## src/rtl/fetch_pkg.sv

```systemverilog
// Shared types and constants for the instruction fetch unit.
package fetch_pkg;

    localparam int unsigned INSTR_BYTES = 4;

    typedef enum logic [1:0] {
        BOOT,
        RUN,
        FLUSH,
        HALT
    } fetch_state_e;

    typedef struct packed {
        logic [31:0] pc;
        logic [31:0] instr;
    } fetch_entry_t;

    localparam int unsigned ENTRY_W = $bits(fetch_entry_t);

endpackage

```

## src/rtl/fetch_fifo.sv

```systemverilog
// In-order prefetch buffer of {pc, instr} entries with flush and simultaneous push/pop.
module fetch_fifo
    import fetch_pkg::*;
#(
    parameter int unsigned DEPTH = 4
) (
    input  logic                     clk_i,
    input  logic                     rst_i,
    input  logic                     flush_i,
    input  logic                     push_i,
    input  logic [ENTRY_W-1:0]       wdata_i,
    input  logic                     pop_i,
    output logic [ENTRY_W-1:0]       rdata_o,
    output logic [$clog2(DEPTH):0]   count_o
);

    localparam int unsigned AW = $clog2(DEPTH);
    localparam int unsigned CW = AW + 1;

    logic [AW-1:0] wr_ptr_q, rd_ptr_q;
    logic [CW-1:0] count_q;
    fetch_entry_t  mem_q [DEPTH];
    logic          do_push, do_pop;

    assign do_push = push_i & ~flush_i;
    assign do_pop  = pop_i & (count_q != '0) & ~flush_i;

    always_ff @(posedge clk_i or posedge rst_i) begin
        if (rst_i) begin
            wr_ptr_q <= '0;
            rd_ptr_q <= '0;
            count_q  <= '0;
        end else if (flush_i) begin
            wr_ptr_q <= '0;
            rd_ptr_q <= '0;
            count_q  <= '0;
        end else begin
            if (do_push) wr_ptr_q <= wr_ptr_q + AW'(1);
            if (do_pop)  rd_ptr_q <= rd_ptr_q + AW'(1);
            count_q <= count_q + CW'(do_push) - CW'(do_pop);
        end
    end

    // Storage needs no reset: entries are only observed while count_q covers them.
    always_ff @(posedge clk_i) begin
        if (do_push) mem_q[wr_ptr_q] <= wdata_i;
    end

    assign rdata_o = mem_q[rd_ptr_q];
    assign count_o = count_q;

endmodule

```

## src/rtl/fetch_unit.sv

```systemverilog
// Pipelined instruction fetch: request/grant/response port feeding an in-order prefetch buffer.
// Optional FETCH_MISALIGN_TRAP_EN: a misaligned redirect halts fetch and raises sticky misalign_o.
module fetch_unit
    import fetch_pkg::*;
#(
    parameter logic [31:0] RESET_PC = 32'h0000_0000,
    parameter int unsigned DEPTH    = 4
) (
    input  logic        clk_i,
    input  logic        rst_i,
`ifdef FETCH_MISALIGN_TRAP_EN
    output logic        misalign_o,
`endif
    output logic        imem_req_o,
    output logic [31:0] imem_addr_o,
    input  logic        imem_gnt_i,
    input  logic        imem_rvalid_i,
    input  logic [31:0] imem_rdata_i,
    input  logic        redirect_i,
    input  logic [31:0] redirect_pc_i,
    output logic        if_valid_o,
    output logic [31:0] if_pc_o,
    output logic [31:0] if_instr_o,
    input  logic        if_ready_i
);

    localparam int unsigned CW      = $clog2(DEPTH) + 1;
    localparam logic [31:0] PC_MASK = 32'hFFFF_FFFC;
    localparam logic [CW:0] DEPTH_C = (CW + 1)'(DEPTH);

    fetch_state_e  state_q, state_d;
    logic [31:0]   fetch_pc_q, fetch_pc_d;
    logic [31:0]   resp_pc_q, resp_pc_d;
    logic [CW-1:0] outstanding_q, outstanding_d;
    logic [CW-1:0] discard_q, discard_d;
    fetch_entry_t  last_q, last_d;
    fetch_entry_t  head, push_entry;
    logic [CW-1:0] count;
    logic [CW:0]   credit_used;
    logic [31:0]   redir_pc;
    logic          redir_bad;
    logic          credit_ok, gnt_fire, rsp_fire, push, pop;

    assign redir_pc = redirect_pc_i & PC_MASK;
`ifdef FETCH_MISALIGN_TRAP_EN
    assign redir_bad = |redirect_pc_i[1:0];
`else
    assign redir_bad = 1'b0;
`endif

    // Credits come from registered state only, so a pop frees its slot one cycle later.
    assign credit_used = {1'b0, outstanding_q} + {1'b0, count};
    assign credit_ok   = credit_used < DEPTH_C;

    assign gnt_fire      = imem_req_o & imem_gnt_i;
    assign rsp_fire      = imem_rvalid_i & (outstanding_q != '0);
    assign outstanding_d = outstanding_q + CW'(gnt_fire) - CW'(rsp_fire);
    assign push          = rsp_fire & (state_q == RUN) & ~redirect_i;
    assign pop           = if_valid_o & if_ready_i & ~redirect_i;
    assign push_entry    = '{pc: resp_pc_q, instr: imem_rdata_i};

    fetch_fifo #(
        .DEPTH (DEPTH)
    ) u_fifo (
        .clk_i   (clk_i),
        .rst_i   (rst_i),
        .flush_i (redirect_i),
        .push_i  (push),
        .wdata_i (push_entry),
        .pop_i   (pop),
        .rdata_o (head),
        .count_o (count)
    );

    always_ff @(posedge clk_i or posedge rst_i) begin
        if (rst_i) state_q <= BOOT;
        else       state_q <= state_d;
    end

    always_comb begin
        state_d = state_q;
        if (redirect_i) begin
            if (redir_bad)                   state_d = HALT;
            else if (outstanding_d != '0)    state_d = FLUSH;
            else                             state_d = RUN;
        end else begin
            unique case (state_q)
                BOOT:    state_d = RUN;
                FLUSH:   if (discard_d == '0) state_d = RUN;
                default: ;
            endcase
        end
    end

    always_comb begin
        imem_req_o = 1'b0;
        if_valid_o = (count != '0);
        if (state_q == RUN && credit_ok && !redirect_i) imem_req_o = 1'b1;
`ifdef FETCH_MISALIGN_TRAP_EN
        if (state_q == HALT) if_valid_o = 1'b0;
`endif
    end

    always_comb begin
        fetch_pc_d = fetch_pc_q;
        resp_pc_d  = resp_pc_q;
        discard_d  = discard_q;
        last_d     = (count != '0) ? head : last_q;
        if (redirect_i) begin
            fetch_pc_d = redir_pc;
            resp_pc_d  = redir_pc;
            discard_d  = outstanding_d;
        end else begin
            if (gnt_fire) fetch_pc_d = fetch_pc_q + INSTR_BYTES;
            if (push)     resp_pc_d  = resp_pc_q + INSTR_BYTES;
            if (rsp_fire && state_q == FLUSH && discard_q != '0)
                discard_d = discard_q - CW'(1);
        end
    end

    always_ff @(posedge clk_i or posedge rst_i) begin
        if (rst_i) begin
            fetch_pc_q    <= RESET_PC & PC_MASK;
            resp_pc_q     <= RESET_PC & PC_MASK;
            outstanding_q <= '0;
            discard_q     <= '0;
            last_q        <= '0;
        end else begin
            fetch_pc_q    <= fetch_pc_d;
            resp_pc_q     <= resp_pc_d;
            outstanding_q <= outstanding_d;
            discard_q     <= discard_d;
            last_q        <= last_d;
        end
    end

`ifdef FETCH_MISALIGN_TRAP_EN
    logic misalign_q, misalign_d;

    assign misalign_d = redirect_i ? redir_bad : misalign_q;

    always_ff @(posedge clk_i or posedge rst_i) begin
        if (rst_i) misalign_q <= 1'b0;
        else       misalign_q <= misalign_d;
    end

    assign misalign_o = misalign_q;
`endif

    assign imem_addr_o = fetch_pc_q;
    // With the buffer empty the last presented entry is held rather than stale storage.
    assign if_pc_o     = (count != '0) ? head.pc    : last_q.pc;
    assign if_instr_o  = (count != '0) ? head.instr : last_q.instr;

endmodule

```

## config.mk

```make
export PLATFORM = ihp-sg13g2
export DESIGN_NAME = fetch_unit
export DESIGN_NICKNAME = d
export VERILOG_FILES = /design/src/rtl/fetch_pkg.sv /design/src/rtl/fetch_fifo.sv /design/src/rtl/fetch_unit.sv
export SDC_FILE = /design/constraint.sdc
export NUM_CORES = 1
export LEC_CHECK = 0
export BUFFER_PORTS_ARGS = -buffer_cell sg13g2_buf_1
export CAP_MARGIN = 20
export CORE_AREA = 18 18 252 255
export CTS_BUF_LIST = sg13g2_buf_8
export CTS_CLUSTER_SIZE = 4
export DETAILED_ROUTE_END_ITERATION = 7
export DIE_AREA = 0 0 270 273
export GPL_ROUTABILITY_DRIVEN = 0
export PLACE_DENSITY = 0.88
export SKIP_CTS_REPAIR_TIMING = 1
export SYNTH_ARGS = -nofsm -noshare
export SYNTH_HDL_FRONTEND = slang
export SYNTH_SLANG_ARGS = --single-unit
```

## constraint.sdc

```tcl
create_clock -name clk_i -period 2.9 [get_ports clk_i]
set_input_delay 0.145 -clock clk_i [delete_from_list [all_inputs] [get_ports clk_i]]
set_output_delay 0.145 -clock clk_i [all_outputs]
set_load 0.01 [all_outputs]
```

==> metrics.yaml, run 1 <==
p_sw_frac: 0.191
slew_headroom: 0.819
cts_tree: "done"
clock_skew_ns: 0.0109
path_buf_inv: 4
end_kind: "primary output"
power_density_nw_per_um2: 430
post-route-drc-count: 0
grt_pass1_vias: 12700
synth_area_leaders: "dfrbpq_1 58%, mux2_1 18%, mux4_1 7.3%, o21ai_1 1.7%, buf_8 1.5%"
setup_violations: 0
muxShareOfSynthArea: 0.252
fin_util: 0.701
die_w_um: 270
drv_fanout: 1
place_inst: 1722
tightest_slew_ns: 0.453
grt_first_pass_wirelength_mm: 92.1
comb_power_share: 0.145
cp-start-kind: "flip-flop"
wl_per_cell_um: 32.0
power_mw: 16.5
finalCritPeriodShare: 0.724
first_pass_iters: 4
synth_xor_area_frac: 0.0152
track_usage: 0.106
yosysMostFrequentCell: "dfrbpq_1"
clk_latency_ns: 0.35
timing_hold_violations_final: 0
vias: 11700
arrival_ns: 1.95
layout.cells.non_filler: 1873
setup_ws_ns: 0.801
r2r_end: "u_fifo.mem_q[1][53]"
synth_ff_type: "dfrbpq_1"
rsz0062_at_grt: "false"
slew_viol_final: 0
yosys_warnings: 1
yosys.area_share.simple: 0.0747
worst_r2r_startpoint: "state_q[0]"
cts_buffers: 114
clock.fmax_ghz: 0.477
net-switching-power_mw: 3.16
place_area_um2: 35000
finalWirelength_mm: 59.9
synth_common_cells: "385 x dfrbpq_1, 315 x mux2_1, 62 x buf_1, 62 x mux4_1, 62 x o21ai_1"
seqCellArea_um2: 18900
via_per_inst: 6.23
synth_area_per_cell_um2: 24.8
seq_power_share: 0.558
synth_comb_area_leader: "multiplexers"
area_growth_pct: 18.5
clockPowerShare: 0.297
leakage_nw: 1320
ff2ff_path_depth: 7
timing.setup.tns_ns: 0
overflow: 0
path_class: "flip-flop to primary output"
worst_hold_startpoint: "redirect_pc_i[19]"
cp_max_fo: 8
finalHoldWorstSlack_ns: 0.0183
cpMostUsedCell: "buf_1"
cp.required_ns: 2.76
htreeDepth: 4
cts_max_path_buffers: 3
violations: "max-fanout violations"
final_cell_area_um2: 38400
critPathSlowestCell: "or3_1"
taps: 0
die-area_um2: 73700
cp_cell_sequence: "or3_1 > buf_4 > buf_1 > buf_1 > mux2_1 > buf_1"
cts_sinks: 385
crit_family: "buffers and inverters"
postSynthCellCount: 1307
diodes: 0
detail-route-antenna-nets: 0
core_um2: 54800
min_path_cells: 3
ys_seq_area_frac: 0.582
reg2reg_slack_ns: 0.83
nNetsFinal: 1928
dpl.hpwl_mm: 42.5
min_period_ns: 2.10
yosys.area.top_type: "dfrbpq_1"
ys_types: 39
grt_max_degree: 17
multi_input_area_um2: 12100
layout-drive-gt1-share: 0.0806
ir_drop_uv: 8200
postSynthRegisterBits: 385
synth_compound_area_frac: 0.0301
initial_utilization: 0.592
min_path_type: "primary input to flip-flop"
cpPeakStageDelay_ns: 0.37
worstHoldEndpoint: "imem_addr_o[19]"
ios: 168
intPower_mw: 13.4
cap_viol_max_count: 0
status: "finished with violations"
clk_pin_slew_worst_paths_ns: 0.03
netlist.area_leader.share: 0.582
synth_area_um2: 32400
first_iter_violations: 612
io_buffers: 161
dieHeight_um: 273
clock-root-buffer: "buf_8"
post-place-ws_ns: 0.770
core.rowCount: 62
antenna_found_initial: 0
fillers: 2176
worst register-to-register path: stages, from the launching register on:
cell	delay, ns
dfrbpq_1	0.22
nand3b_1	0.25
nor3_2	0.29
nand2_1	0.15
nor2_1	0.28
buf_1	0.25
buf_1	0.28
mux2_1	0.22
placed cells by master, fill, tap and decap left out, types with 23 or more instances in the layout:
| cell type | count |
|---|---|
| dfrbpq_1 | 385 |
| mux2_1 | 315 |
| buf_1 | 284 |
| tiehi | 248 |
| buf_8 | 129 |
| mux4_1 | 62 |
| o21ai_1 | 62 |
| nand2_1 | 60 |
| nand3_1 | 39 |
| nand4_1 | 28 |
| inv_1 | 23 |
layer usage:
metal   share of wire  wire (um)  up-vias  track usage
Metal3           0.44      26200      265        0.167
Metal2           0.53      31900     5456        0.265
Metal1              -          -     5950            -
Metal4          0.030       1770        2      0.00201
Metal5        0.00017         10        -            0
final cells by class:
type	instances	area share
Sequential cell	385	0.491
Timing Repair Buffer	314	0.0651
Inverter	22	0.00312
Clock buffer	129	0.0792
Tie cell	252	0.0476
Clock inverter	2	0.000331
Multi-Input combinational cell	769	0.314
kinds of logic (layout without fill, tap and decap cells):
| family | after synthesis | in the layout |
|---|---|---|
| AO/OA/AOI/OAI | 99 | 99 |
| XOR/XNOR | 34 | 34 |
| buffers and inverters | 151 | 467 |
| flip-flops | 385 | 385 |
| multiplexers | 381 | 381 |
| other | 2 | 252 |
| AND/OR/NAND/NOR | 255 | 255 |
state kept, by name, indices dropped and copies added, names as in the netlist:
signal / cells
state_q: 2
u_fifo.count_o: 3
last_q: 62
u_fifo.wr_ptr_q: 2
outstanding_q: 3
u_fifo.rd_ptr_q: 2
discard_q: 3
resp_pc_q: 30
u_fifo.mem_q: 248
imem_addr_o: 30
how the worst max path moves through the flow:
stage	startpoint	to	cells after the start
floorplan	rst_i	discard_q[0]	1
finish	u_fifo.count_o[1]	if_pc_o[22]	6
detailed placement	imem_rvalid_i	u_fifo.mem_q[1][53]	8
global placement	imem_rvalid_i	u_fifo.mem_q[1][53]	8
global route	state_q[0]	u_fifo.mem_q[1][53]	7
CTS	u_fifo.count_o[1]	if_pc_o[27]	6
power groups by stage:
stage | Sequential (mW) | Clock, mW | Combinational (mW)
global placement | 9.21 | 0 | 2.28
CTS | 9.22 | 4.92 | 2.40
finish | 9.23 | 4.91 | 2.39
detailed placement | 9.26 | 0 | 2.35
floorplan | 9.09 | 0 | 1.79
global route | 9.30 | 5.16 | 2.60
Note: power is estimated with default switching activity, not from simulation.
==> run 2: changes to the inputs <==
Clock period 2.9 ns to 2 ns, I/O delays scaled along.
==> run 2 against run 1 <==
Effect of this change: the flow still finishes with violations (max-fanout violations); register-to-register slack lost 0.66 ns; design area grew 2.2%; critical path depth is the same; clock power grew 46%; via count grew 1.4%; cell count grew 2.9%; global-route usage shrank 0.071 points; total power grew 46%; clock-buffer cell count is the same; largest power group unchanged.
==> metrics.yaml, run 2 (synthesis results as in run 1) <==
status: "finished with violations"
violations: "max-fanout violations"
reg2reg_slack_ns: 0.17  # -0.66 ns
clock.fmax_ghz: 0.525
arrival_ns: 1.80  # -0.15 ns
nNetsFinal: 1983  # +2.9%
power_mw: 24.1  # +46%
seqCellArea_um2: 18900  # unchanged
antenna_found_initial: 0  # unchanged
slew_headroom: 0.819  # about the same
dpl.hpwl_mm: 42.9  # +0.91%
io_buffers: 161  # unchanged
first_iter_violations: 591  # -3.4%
r2r_end: "u_fifo.mem_q[1][47]"
path_class: "flip-flop to primary output"
fin_util: 0.717  # +0.0153
ff2ff_path_depth: 7  # unchanged
track_usage: 0.105  # -0.000714
overflow: 0  # unchanged
initial_utilization: 0.592  # unchanged
first_pass_iters: 4  # unchanged
htreeDepth: 4  # unchanged
place_inst: 1736  # +0.81%
dieHeight_um: 273  # unchanged
core.rowCount: 62  # unchanged
power_density_nw_per_um2: 614  # +43%
min_period_ns: 1.90
layout-drive-gt1-share: 0.0856  # +0.00496
cp-start-kind: "flip-flop"
clk_pin_slew_worst_paths_ns: 0.02  # about the same
clk_latency_ns: 0.35  # about the same
clock-root-buffer: "buf_8"
grt_first_pass_wirelength_mm: 91.1  # -1.1%
cp_max_fo: 8  # unchanged
cp.required_ns: 1.90  # -0.86 ns
grt_max_degree: 17  # unchanged
place_area_um2: 35200  # +0.48%
multi_input_area_um2: 12100  # unchanged
timing_hold_violations_final: 0  # unchanged
slew_viol_final: 0  # unchanged
wl_per_cell_um: 31.9  # -0.39%
finalHoldWorstSlack_ns: 0.0570  # +0.0387 ns
largest_register_ffs: 248  # unchanged
ios: 168  # unchanged
layout.cells.non_filler: 1928  # +2.9%
reg_top3: "u_fifo.mem_q x248, last_q x62"
final_cell_mix: "385 x dfrbpq_1, 315 x mux2_1, 285 x buf_1"
die_w_um: 270  # unchanged
worst_hold_startpoint: "if_ready_i"
clock_skew_ns: 0.0112  # +0.000278 ns
regMostFlops: "u_fifo.mem_q"
worstHoldEndpoint: "u_fifo.count_o[1]"
fillers: 2073  # -4.7%
cts_sinks: 385  # unchanged
cap_viol_max_count: 0  # unchanged
vias: 11800  # +1.4%
tightest_slew_ns: 0.454  # +0.000444 ns
area_growth_pct: 21.0
min_path_type: "primary input to flip-flop"
core_um2: 54800  # unchanged
detail-route-antenna-nets: 0  # unchanged
diodes: 0  # unchanged
leakage_nw: 1300  # -1.8%
final_common_cell: "dfrbpq_1"
worst_r2r_startpoint: "state_q[0]"
cts_tree: "done"
end_kind: "primary output"
via_per_inst: 6.14  # -1.5%
taps: 0  # unchanged
post-route-drc-count: 0  # unchanged
cts_max_path_buffers: 3  # unchanged
finalCritPeriodShare: 0.952
ir_drop_uv: 6570  # -20%
setup_violations: 0  # unchanged
drv_fanout: 1  # unchanged
die-area_um2: 73700  # unchanged
min_path_cells: 3  # unchanged
cts_buffers: 114  # unchanged
grt_pass1_vias: 12400  # -1.9%
final_cell_area_um2: 39300  # +2.2%
finalWirelength_mm: 61.4  # +2.5%
run 2: changes by cell type in the layout (fill, tap and decap cells not counted), sizes merged:
| cell | before | now |
|---|---|---|
| buf | 423 | 437 |
| dlygate4sd3 | 20 | 61 |
run 2: critical path, stage by stage (launching register included):
cell and delay, ns:
dfrbpq_1 0.34, buf_4 0.22, buf_8 0.13, buf_4 0.17, mux4_1 0.27, mux2_1 0.18
buf_1 0.13
run 2: metrics by stage:
stage                     setup TNS [ns]  setup WS, ns
after floorplan                        0         0.496
after global placement                 0         0.311
after detailed placement               0         0.161
after CTS                              0         0.106
after global routing             -0.0347       -0.0347
final                                  0        0.0960
run 2: area by class of cell:
cell class | instances | share of cell area
clock buffers | 129 | 0.0775
clock inverters | 2 | 0.000324
inverters | 22 | 0.00310
multi-input cells | 769 | 0.307
flip-flops and latches | 385 | 0.480
tie cells | 252 | 0.0466
repair buffers | 369 | 0.0850
run 2: worst max-delay path by stage:
stage / cells after the start / start / endpoint / slack (ns)
after floorplan: 1 / rst_i / discard_q[0] / 0.50
after global placement: 8 / redirect_i / u_fifo.mem_q[0][15] / 0.31
after detailed placement: 7 / state_q[0] / u_fifo.mem_q[1][11] / 0.16
after CTS: 6 / u_fifo.rd_ptr_q[0] / if_instr_o[7] / 0.11
after global routing: 6 / u_fifo.rd_ptr_q[0] / if_instr_o[7] / -0.03
final: 6 / u_fifo.rd_ptr_q[0] / if_instr_o[7] / 0.1
run 2: layer usage:
metal	up-vias	GRT usage	wire length, um
Metal5	-	0	8
Metal4	3	0.00112	1670
Metal3	274	0.162	25800
Metal2	5487	0.268	33900
Metal1	6074	-	-
run 2: power by group:
| group | total, mW | internal (mW) | switching, mW |
|---|---|---|---|
| Clock | 7.15 | 4.70 | 2.46 |
| Sequential | 13.4 | 12.7 | 0.651 |
| Combinational | 3.56 | 2.00 | 1.55 |
| Total | 24.1 | 19.4 | 4.66 |
==> run 3: changes to the inputs <==
Settings changed: CTS_CLUSTER_SIZE 4 to default, PLACE_DENSITY 0.88 to 0.8.
==> run 3 against run 2 <==
Effect of this change: the flow finishes with violations (negative hold slack); global-route usage fell by 0.86 points; sequential share of layout area up 2.6 points; utilization decreased by 3.7 points; combinational power shrank 4%; sequential power about the same; critical path depth increased by 1; die area unchanged; sequential cell count is the same; clock power down 40%; via count down 5.2%; wire length is 10% lower.
==> metrics.yaml, run 3 (synthesis results as in run 1) <==
antenna_found_initial: 0  # unchanged
detail-route-antenna-nets: 0  # unchanged
cap_viol_max_count: 0  # unchanged
clock-root-buffer: "buf_8"
cp_cell_sequence: "nand3b_1 > nor3_2 > nand2_1 > nor2_1 > buf_2 > buf_1 > mux2_1"
drv_fanout: 0  # -1
cp-start-kind: "flip-flop"
fillers: 2400  # +16%
track_usage: 0.0964  # -0.00864
power_density_nw_per_um2: 565  # -8.1%
clk_pin_slew_worst_paths_ns: 0.03  # about the same
clk_latency_ns: 0.31  # -0.04 ns
core.rowCount: 62  # unchanged
final_cell_mix: "385 x dfrbpq_1, 315 x mux2_1, 280 x buf_1"
largest_register_ffs: 248  # unchanged
min_path_type: "primary input to flip-flop"
clock.fmax_ghz: 0.566  # +7.7%
core_um2: 54800  # unchanged
layout-drive-gt1-share: 0.0596  # -0.0260
min_path_cells: 3  # unchanged
worst_r2r_startpoint: "state_q[0]"
io_buffers: 161  # unchanged
slew_headroom: 0.838  # +0.0189
first_pass_iters: 4  # unchanged
grt_first_pass_wirelength_mm: 85.1  # -6.7%
r2r_end: "u_fifo.mem_q[1][58]"
first_iter_violations: 472  # -20%
status: "finished with violations"
reg2reg_slack_ns: 0.23  # +0.06 ns
violations: "negative hold slack"
ios: 168  # unchanged
final_common_cell: "dfrbpq_1"
rsz0062_at_grt: "false"
via_per_inst: 6.13  # -0.13%
place_area_um2: 35300  # +0.27%
min_period_ns: 1.77  # -0.137 ns
finalCritPeriodShare: 0.884  # -0.0683
regMostFlops: "u_fifo.mem_q"
grt_max_degree: 9  # -8
cts_max_path_buffers: 3  # unchanged
cp.required_ns: 2.18  # +0.28 ns
post-route-drc-count: 0  # unchanged
tightest_slew_ns: 0.407  # -0.0474 ns
ir_drop_uv: 6000  # -8.7%
timing.setup.tns_ns: 0  # unchanged
cpPeakStageDelay_ns: 0.29  # -0.05 ns
overflow: 0  # unchanged
finalWirelength_mm: 55.1  # -10%
dpl.hpwl_mm: 41.8  # -2.7%
timing_hold_violations_final: 1  # +1
final_cell_area_um2: 37200  # -5.1%
htreeDepth: 3  # -1
die_w_um: 270  # unchanged
cts_sinks: 385  # unchanged
grt_pass1_vias: 12100  # -2.2%
cts_tree: "done"
cts_buffers: 58  # -49%
area_growth_pct: 14.8
leakage_nw: 1330  # +2.5%
taps: 0  # unchanged
vias: 11200  # -5.2%
slew_viol_final: 0  # unchanged
setup_violations: 0  # unchanged
diodes: 0  # unchanged
cp_max_fo: 8  # unchanged
worst_hold_startpoint: "redirect_pc_i[11]"
path_class: "flip-flop to flip-flop"
critPathSlowestCell: "nor3_2"
worstHoldEndpoint: "imem_addr_o[11]"
dieHeight_um: 273  # unchanged
clock_skew_ns: 0.0122  # +0.00102 ns
ff2ff_path_depth: 7  # unchanged
arrival_ns: 1.95  # +0.15 ns
reg_top3: "u_fifo.mem_q x248, last_q x62"
nNetsFinal: 1893  # -4.5%
crit_start: "state_q[0]"
end_kind: "flip-flop"
die-area_um2: 73700  # unchanged
finalHoldWorstSlack_ns: -0.00115  # -0.0582 ns
initial_utilization: 0.592  # unchanged
wl_per_cell_um: 30.1  # -5.5%
run 3: final cells by class:
cell class,count,area [um2],share of cell area
flip-flops and latches,385,18900,0.506
multi-input cells,769,12100,0.324
repair buffers,335,2830,0.0759
tie cells,252,1830,0.0491
clock buffers,65,1530,0.0412
inverters,22,122,0.00326
clock inverters,2,23.6,0.000633
run 3: worst max-delay path by stage:
| stage | slack, ns | end |
|---|---|---|
| finish | 0.23 | u_fifo.mem_q[1][58] |
| global route | 0.07 | u_fifo.mem_q[1][58] |
| CTS | 0.21 | if_pc_o[8] |
| detailed placement | 0.22 | u_fifo.mem_q[1][58] |
| global placement | 0.31 | resp_pc_q[23] |
| floorplan | 0.50 | discard_q[0] |
run 3: power breakdown:
part / switching (mW) / internal (mW)
registers: 0.587 / 12.7
clock network: 1.90 / 2.40
logic: 1.45 / 1.98
run 3: through the flow:
step / setup WS, ns / power, mW / instances / hold slack, ns / util
6_report: 0.233 / 21.0 / 1830 / -0.00115 / 0.680
5_1_grt: 0.0726 / 21.8 / 1830 / 0.0000783 / 0.680
4_1_cts: 0.214 / 21.1 / 1806 / -0.0436 / 0.673
3_5_place_dp: 0.219 / 16.8 / 1739 / 0.285 / 0.644
3_3_place_gp: 0.312 / 16.7 / 1739 / 0.275 / 0.644
2_1_floorplan: 0.496 / 15.8 / 1557 / 0.199 / -
run 3: per-layer routing:
| layer | track usage | up-vias | routed length [um] |
|---|---|---|---|
| Metal1 | - | 5867 | - |
| Metal2 | 0.233 | 5164 | 28600 |
| Metal3 | 0.160 | 191 | 25500 |
| Metal4 | 0.000236 | 0 | 1020 |
| Metal5 | 0 | - | 0 |
run 3: critical path: cells and delay by family (launching register included):
| family | cells | cell delay [ns] |
|---|---|---|
| simple gates | 4 | 0.77 |
| buf+inv | 2 | 0.42 |
| flops | 1 | 0.23 |
| mux | 1 | 0.23 |
